[src/rtl/ttc_irq_sched6_pkg.sv]
`default_nettype none
// ============================================================================
// Module   : ttc_irq_sched_pkg6
// Brief    : Shared types and constants for the TTC interrupt scheduler.
// Revision : 1.0 - initial release
// ============================================================================
package ttc_irq_sched_pkg6;

   typedef enum logic [1:0] {
      ST_IDLE   = 2'd0,
      ST_SETUP  = 2'd1,
      ST_ACCESS = 2'd2,
      ST_POST   = 2'd3
   } state_t;

   typedef logic [1:0] tid_t;

   localparam logic [7:0]  c_INT_REG_BASE = 8'h54;
   localparam int unsigned c_REG_STRIDE   = 4;
   localparam tid_t        c_TID_NONE     = 2'd0;
   localparam tid_t        c_TID_LAST     = 2'd3;

   // Round-robin successor over timer IDs 1..3, wrapping 3 -> 1.
   function automatic tid_t rr_next(input tid_t id);
      return (id == c_TID_LAST) ? 2'd1 : id + 2'd1;
   endfunction

endpackage
`default_nettype wire

[src/rtl/ttc_irq_sched6_if.sv]
`default_nettype none
// ============================================================================
// Module   : ttc_irq_sched6_if
// Brief    : APB master port towards the TTC plus the event handshake.
// Revision : 1.0 - initial release
// ============================================================================
interface ttc_irq_sched6_if;
   import ttc_irq_sched_pkg6::*;

   logic        m_psel;
   logic        m_penable;
   logic        m_pwrite;
   logic [7:0]  m_paddr;
   logic [31:0] m_prdata;
   logic        evt_valid;
   logic        evt_ready;
   tid_t        evt_id;
   logic [5:0]  evt_status;

   modport master (
      output m_psel, m_penable, m_pwrite, m_paddr, evt_valid, evt_id, evt_status,
      input  m_prdata, evt_ready
   );

   modport slave (
      input  m_psel, m_penable, m_pwrite, m_paddr, evt_valid, evt_id, evt_status,
      output m_prdata, evt_ready
   );

endinterface
`default_nettype wire

[src/rtl/ttc_irq_sched6_arb.sv]
`default_nettype none
// ============================================================================
// Module   : ttc_rr_arb6
// Brief    : 3-way combinational round-robin picker; grant 0 means no request.
// Revision : 1.0 - initial release
// ============================================================================
module ttc_rr_arb6
   import ttc_irq_sched_pkg6::*;
(
   input  logic [3:1] req,
   input  tid_t       last_grant,
   output tid_t       grant
);

   logic [3:0] w_req;
   tid_t       w_c1;
   tid_t       w_c2;
   tid_t       w_c3;

   assign w_req = {req, 1'b0};
   assign w_c1  = rr_next(last_grant);
   assign w_c2  = rr_next(w_c1);
   assign w_c3  = rr_next(w_c2);

   always_comb begin
      grant = c_TID_NONE;
      if (w_req[w_c1])      grant = w_c1;
      else if (w_req[w_c2]) grant = w_c2;
      else if (w_req[w_c3]) grant = w_c3;
   end

endmodule
`default_nettype wire

[src/rtl/ttc_irq_sched6.sv]
`default_nettype none
// ============================================================================
// Module   : ttc_irq_sched6
// Brief    : Round-robin TTC interrupt scheduler: reads the read-to-clear
//            status of the granted timer over APB and posts it as an event.
//            Define TTC_IRQ_SCHED_STATS_EN for per-timer service counters.
// Revision : 1.0 - initial release
// ============================================================================
module ttc_irq_sched6
   import ttc_irq_sched_pkg6::*;
#(
   parameter logic [7:0] INT_REG_BASE = c_INT_REG_BASE
)(
   input  logic                    pclk6,
   input  logic                    n_p_reset6,
   input  logic                    sched_en,
   input  logic [3:1]              ttc_int,
   ttc_irq_sched6_if.master        bus,
   output logic                    busy
`ifdef TTC_IRQ_SCHED_STATS_EN
   ,
   output logic [7:0]              svc_cnt_1,
   output logic [7:0]              svc_cnt_2,
   output logic [7:0]              svc_cnt_3
`endif
);

   state_t     r_state;
   state_t     w_next;
   tid_t       r_grant;
   tid_t       r_last_grant;
   logic [5:0] r_status;
   logic       r_holdoff;
   tid_t       w_arb_grant;
   logic [7:0] w_paddr;
   logic       w_psel;
   logic       w_penable;
   logic [7:0] w_paddr_out;
   logic       w_evt_valid;
   tid_t       w_evt_id;
   logic [5:0] w_evt_status;
   logic       w_accept;
   logic       w_unused_prdata;

   ttc_rr_arb6 u_arb (
      .req        (ttc_int),
      .last_grant (r_last_grant),
      .grant      (w_arb_grant)
   );

   assign w_paddr         = INT_REG_BASE + 8'(c_REG_STRIDE) * {6'd0, r_grant - 2'd1};
   assign w_unused_prdata = ^bus.m_prdata[31:6];
   assign w_accept        = (r_state == ST_POST) && bus.evt_ready;

   always_ff @(posedge pclk6 or negedge n_p_reset6) begin
      if (!n_p_reset6) r_state <= ST_IDLE;
      else             r_state <= w_next;
   end

   // r_holdoff keeps IDLE from rearbitrating in the cycle right after a
   // spurious read, giving the TTC's registered interrupt lines time to drop.
   always_comb begin
      w_next       = r_state;
      w_psel       = 1'b0;
      w_penable    = 1'b0;
      w_paddr_out  = 8'h00;
      w_evt_valid  = 1'b0;
      w_evt_id     = c_TID_NONE;
      w_evt_status = 6'h00;
      case (r_state)
         ST_IDLE: begin
            if (sched_en && !r_holdoff && (w_arb_grant != c_TID_NONE))
               w_next = ST_SETUP;
         end
         ST_SETUP: begin
            w_psel      = 1'b1;
            w_paddr_out = w_paddr;
            w_next      = ST_ACCESS;
         end
         ST_ACCESS: begin
            w_psel      = 1'b1;
            w_penable   = 1'b1;
            w_paddr_out = w_paddr;
            w_next      = (bus.m_prdata[5:0] != 6'h00) ? ST_POST : ST_IDLE;
         end
         ST_POST: begin
            w_evt_valid  = 1'b1;
            w_evt_id     = r_grant;
            w_evt_status = r_status;
            if (bus.evt_ready) w_next = ST_IDLE;
         end
         default: w_next = ST_IDLE;
      endcase
   end

   always_ff @(posedge pclk6 or negedge n_p_reset6) begin
      if (!n_p_reset6) begin
         r_grant      <= c_TID_NONE;
         r_last_grant <= c_TID_LAST;
         r_status     <= 6'h00;
         r_holdoff    <= 1'b0;
      end else begin
         r_holdoff <= (r_state == ST_ACCESS);
         if ((r_state == ST_IDLE) && (w_next == ST_SETUP))
            r_grant <= w_arb_grant;
         if (r_state == ST_ACCESS) begin
            r_status     <= bus.m_prdata[5:0];
            r_last_grant <= r_grant;
         end
      end
   end

   assign bus.m_psel     = w_psel;
   assign bus.m_penable  = w_penable;
   assign bus.m_pwrite   = 1'b0;
   assign bus.m_paddr    = w_paddr_out;
   assign bus.evt_valid  = w_evt_valid;
   assign bus.evt_id     = w_evt_id;
   assign bus.evt_status = w_evt_status;
   assign busy           = (r_state != ST_IDLE);

`ifdef TTC_IRQ_SCHED_STATS_EN
   logic [7:0] r_svc_cnt [1:3];

   for (genvar gi = 1; gi <= 3; gi++) begin : g_svc_cnt
      always_ff @(posedge pclk6 or negedge n_p_reset6) begin
         if (!n_p_reset6)
            r_svc_cnt[gi] <= 8'h00;
         else if (w_accept && (r_grant == tid_t'(gi)) && (r_svc_cnt[gi] != 8'hFF))
            r_svc_cnt[gi] <= r_svc_cnt[gi] + 8'h01;
      end
   end

   assign svc_cnt_1 = r_svc_cnt[1];
   assign svc_cnt_2 = r_svc_cnt[2];
   assign svc_cnt_3 = r_svc_cnt[3];
`else
   logic w_unused_accept;
   assign w_unused_accept = w_accept;
`endif

endmodule
`default_nettype wire

[src/flat_wrapper.sv]
// flat-port wrapper written by rule: the top's interface ports become plain ports
module ttc_irq_sched6_flat import ttc_irq_sched_pkg6::*;
#(
   parameter logic [7:0] INT_REG_BASE = c_INT_REG_BASE
)
  (pclk6, n_p_reset6, sched_en, ttc_int, busy, bus_m_psel, bus_m_penable, bus_m_pwrite, bus_m_paddr, bus_evt_valid, bus_evt_id, bus_evt_status, bus_m_prdata, bus_evt_ready);
  ttc_irq_sched6_if bus_i ();
  input  logic pclk6;
  input  logic n_p_reset6;
  input  logic sched_en;
  input  logic [3:1] ttc_int;
  output logic busy;
  output wire logic [$bits(bus_i.m_psel)-1:0] bus_m_psel;
  output wire logic [$bits(bus_i.m_penable)-1:0] bus_m_penable;
  output wire logic [$bits(bus_i.m_pwrite)-1:0] bus_m_pwrite;
  output wire logic [$bits(bus_i.m_paddr)-1:0] bus_m_paddr;
  output wire logic [$bits(bus_i.evt_valid)-1:0] bus_evt_valid;
  output wire logic [$bits(bus_i.evt_id)-1:0] bus_evt_id;
  output wire logic [$bits(bus_i.evt_status)-1:0] bus_evt_status;
  input wire logic [$bits(bus_i.m_prdata)-1:0] bus_m_prdata;
  input wire logic [$bits(bus_i.evt_ready)-1:0] bus_evt_ready;
  assign bus_m_psel = bus_i.m_psel;
  assign bus_m_penable = bus_i.m_penable;
  assign bus_m_pwrite = bus_i.m_pwrite;
  assign bus_m_paddr = bus_i.m_paddr;
  assign bus_evt_valid = bus_i.evt_valid;
  assign bus_evt_id = bus_i.evt_id;
  assign bus_evt_status = bus_i.evt_status;
  assign bus_i.m_prdata = bus_m_prdata;
  assign bus_i.evt_ready = bus_evt_ready;
  ttc_irq_sched6 #(.INT_REG_BASE(INT_REG_BASE)) u_core (.pclk6(pclk6), .n_p_reset6(n_p_reset6), .sched_en(sched_en), .ttc_int(ttc_int), .bus(bus_i), .busy(busy));
endmodule
[config.mk]
export PLATFORM = asap7
export DESIGN_NAME = ttc_irq_sched6_flat
export DESIGN_NICKNAME = d
export VERILOG_FILES = /design/src/rtl/ttc_irq_sched6_pkg.sv /design/src/rtl/ttc_irq_sched6_if.sv /design/src/rtl/ttc_irq_sched6_arb.sv /design/src/rtl/ttc_irq_sched6.sv /design/src/flat_wrapper.sv
export SDC_FILE = /design/constraint.sdc
export NUM_CORES = 1
export LEC_CHECK = 0
export ABC_AREA = 1
export BUFFER_PORTS_ARGS = -buffer_cell BUFx3_ASAP7_75t_R
export CORE_MARGIN = 1
export CORE_UTILIZATION = 48
export CORNER = TC
export DETAILED_ROUTE_END_ITERATION = 10
export PLACE_DENSITY = 0.84
export SYNTH_ARGS = -nofsm -noshare
export SYNTH_HDL_FRONTEND = slang
export SYNTH_SLANG_ARGS = --single-unit
[constraint.sdc]
# times in ps, capacitances in fF
create_clock -name pclk6 -period 508 [get_ports pclk6]
set_input_delay 101.6 -clock pclk6 [delete_from_list [all_inputs] [get_ports pclk6]]
set_output_delay 101.6 -clock pclk6 [all_outputs]
set_load 5 [all_outputs]
==> impl_metrics.toml <==
[run_status]
status = "finished clean"

[critical_path]
start_kind = "register"
slowest_stage = "DFFASRHQNx1"
regToRegSetupSlack_ps = 276
worstRegToRegCells = 8
crit_fanout = 20
crit_path_max_incr_delay_ps = 81
required_ps = 406
worstPathCellList = "INVx3 -> NOR2x2 -> INVx4 -> NAND2x2 -> AND2x4 -> AO21x2 -> BUFx3"
r2r_start = "u_core.r_last_grant[1]$_DFFE_PN1P_"
crit_arrival_ps = 289
crit_buf_inv = 3
reg2reg_to = "u_core.r_grant[0]$_DFFE_PN0P_"
crit_type = "reg2out"
cpLargestDelayFamily = "flip-flops"
end_kind = "primary output"

[sta]
fin_crit_ps = 391
worstMarginPinSlew_ps = 98.4
whs_ps = 52.1
finalHoldViolCount = 0
rsz0062_at_grt = "no"
setup_tns_ps = 0
slew_headroom = 0.693
fmaxAchievable_ghz = 2.56
drv_slew = 0
fin_worst_skew_ps = 2.89
period_share = 0.769
final-setup-viol-count = 0

[layout]
area_growth_pct = 30.5
fillers = 141
final_area_um2 = 16.7
diodes = 0
final_nets = 182
post-route-util = 0.671
layout-drive-gt1-share = 0.352

[global_routing]
grt_max_degree = 21
track_usage = 0.0573
grt_pass1_wl_um = 380
gr-total-overflow = 0
grt_pass1_vias = 960

[cts]
ctsHtreeMaxLevel = 1
cts_tree = "done"
cts_sinks = 13
postCtsHoldBufs = 0
clk_pin_slew_ps = 23
cts-resized-gates = 0
clockBufferDepth = 2
cts_setup_buffers = 0
cts_buffers = 3
clock_latency_ps = 41
cts_root_buf = "BUFx2"

[routing]
firstDrtPassIters = 2
post-route-drc-count = 0
post_drt_wl_per_cell_um = 1.23
drt_wl_total_um = 219
ant_nets = 0
drt_iter0_drc = 16
via_per_inst = 5.15
vias = 917

[power]
p_int_w = 0.000131
switching_power_w = 0.000128
clock_power_share = 0.067
peakVddDrop_uv = 7450
swShare = 0.495
power_frac_comb = 0.665
seq_power_share = 0.269
p_per_area_nw_per_um2 = 15500
p_leak_nw = 11.8

[synthesis]
yosysUniqueCellTypes = 28
synth-seq-cells = 13
ys_async_sr_fraction = 1.00
netlist_area_um2 = 12.8
yosys_warnings = 1
synthFlopType = "DFFASRHQNx1"
synth_cells = 101
synth.avg_cell_area_um2 = 0.127
seq_area_frac_synth = 0.385

[place]
place_congestion = 0.513
dp_hpwl_um = 188
io_buffers = 29
post_dp_cell_area_um2 = 16.4

[floorplanning]
fp-row-count = 18
ioPinCount = 60
core_um2 = 24.9
dieArea_um2 = 51.4
dieHeight_um = 7.17
start_util = 0.514
die_x_um = 7.17

[run]
maxCapViolCount = 0

[min_path]
hold_path.class = "in2async"
## cell usage after synthesis (2+ instances only)
master	number	area share
NOR2x1	18	0.12
OR3x1	2	0.014
DFFASRHQNx1	13	0.38
INVx1	8	0.027
AOI21x1	2	0.018
INVx3	2	0.011
NAND2x1	8	0.055
AND2x2	4	0.027
AND3x1	4	0.027
AO21x1	10	0.068
OA21x2	3	0.024
OAI21x1	7	0.064
BUFx2	5	0.028
## power groups by stage
stage	registers (W)	logic, W	clock network (W)
finish	0.0000697	0.000172	0.0000173
global route	0.0000711	0.000180	0.0000183
detailed placement	0.0000709	0.000173	0
CTS	0.0000700	0.000174	0.0000174
floorplan	0.0000674	0.000144	0
global placement	0.0000703	0.000171	0
## worst register-to-register path, stage delays in order, from the launching register on
cell and delay [ps]:
DFFASRHQNx1 81, INVx1 26, NOR2x1 21, INVx1 17
AOI21x1 17, OAI21x1 15, AOI21x1 14, OAI21x1 12
NAND2x1 14
## sequential cells by signal (all words and copies together) (netlist names)
register and count:
u_core.r_holdoff 1, u_core.r_grant 2, u_core.r_status 6, u_core.r_last_grant 2, u_core.r_state 2
## per-stage QoR
step                setup WS (ps)  instances  total power [W]
floorplan                     186        116         0.000211
global placement              168        174         0.000241
detailed placement            165        174         0.000244
CTS                           116        178         0.000261
global route                  104        178         0.000270
finish                        117        178         0.000259
## logic make-up (layout without fill, tap and decap cells)
group | after synthesis | in the layout | share of synthesized area
AND/OR/NAND/NOR | 43 | 43 | 0.315
buffers and inverters | 19 | 45 | 0.0990
flip-flops | 13 | 13 | 0.385
AO/OA/AOI/OAI | 23 | 23 | 0.182
XOR/XNOR | 1 | 1 | 0.0125
other | 2 | 17 | 0.00683
## worst max path at each step
stage | slack, ps | end | from | depth (start not counted)
2_1_floorplan | 186 | bus_m_paddr[4] | u_core.r_state[0]$_DFF_PN0_ | 6
3_3_place_gp | 168 | bus_m_paddr[4] | u_core.r_state[0]$_DFF_PN0_ | 7
3_5_place_dp | 165 | bus_m_paddr[4] | u_core.r_state[0]$_DFF_PN0_ | 7
4_1_cts | 116 | bus_m_paddr[4] | u_core.r_state[0]$_DFF_PN0_ | 7
5_1_grt | 104 | bus_m_paddr[4] | u_core.r_state[0]$_DFF_PN0_ | 7
6_report | 117 | bus_m_paddr[4] | u_core.r_state[0]$_DFF_PN0_ | 7
## cell usage in the layout (no fill, tap or decap), drive strengths merged
master,count
OR2,1
NAND2,9
TIELO,4
AO21,11
AND4,1
DFFASRHQN,13
NOR2,19
XOR2,1
NAND3,1
OA21,3
AND3,4
BUF,33
AOI21,2
OR4,1
AND2,5
OR3,2
OAI21,7
TIEHI,13
INV,12
## area by class of cell
type,instances,area [um2],area share
Inverter,12,0.642,0.0384
Multi-Input combinational cell,67,6.53,0.391
Sequential cell,13,4.93,0.295
Clock buffer,4,0.292,0.0174
Tap cell,36,1.05,0.0628
Tie cell,17,0.744,0.0445
Timing Repair Buffer,29,2.54,0.152
## routing by layer
layer  up-vias  wire length, um  GRT usage  part of all wire
M7           -                0          0                 0
M6           0                0          0                 0
M5           0               12     0.0321             0.055
M4          18               25     0.0232              0.11
M3          55              106      0.112              0.48
M2         464               74      0.115              0.34
M1         380                -          -                 -
Note: power is estimated with default switching activity, not from simulation.
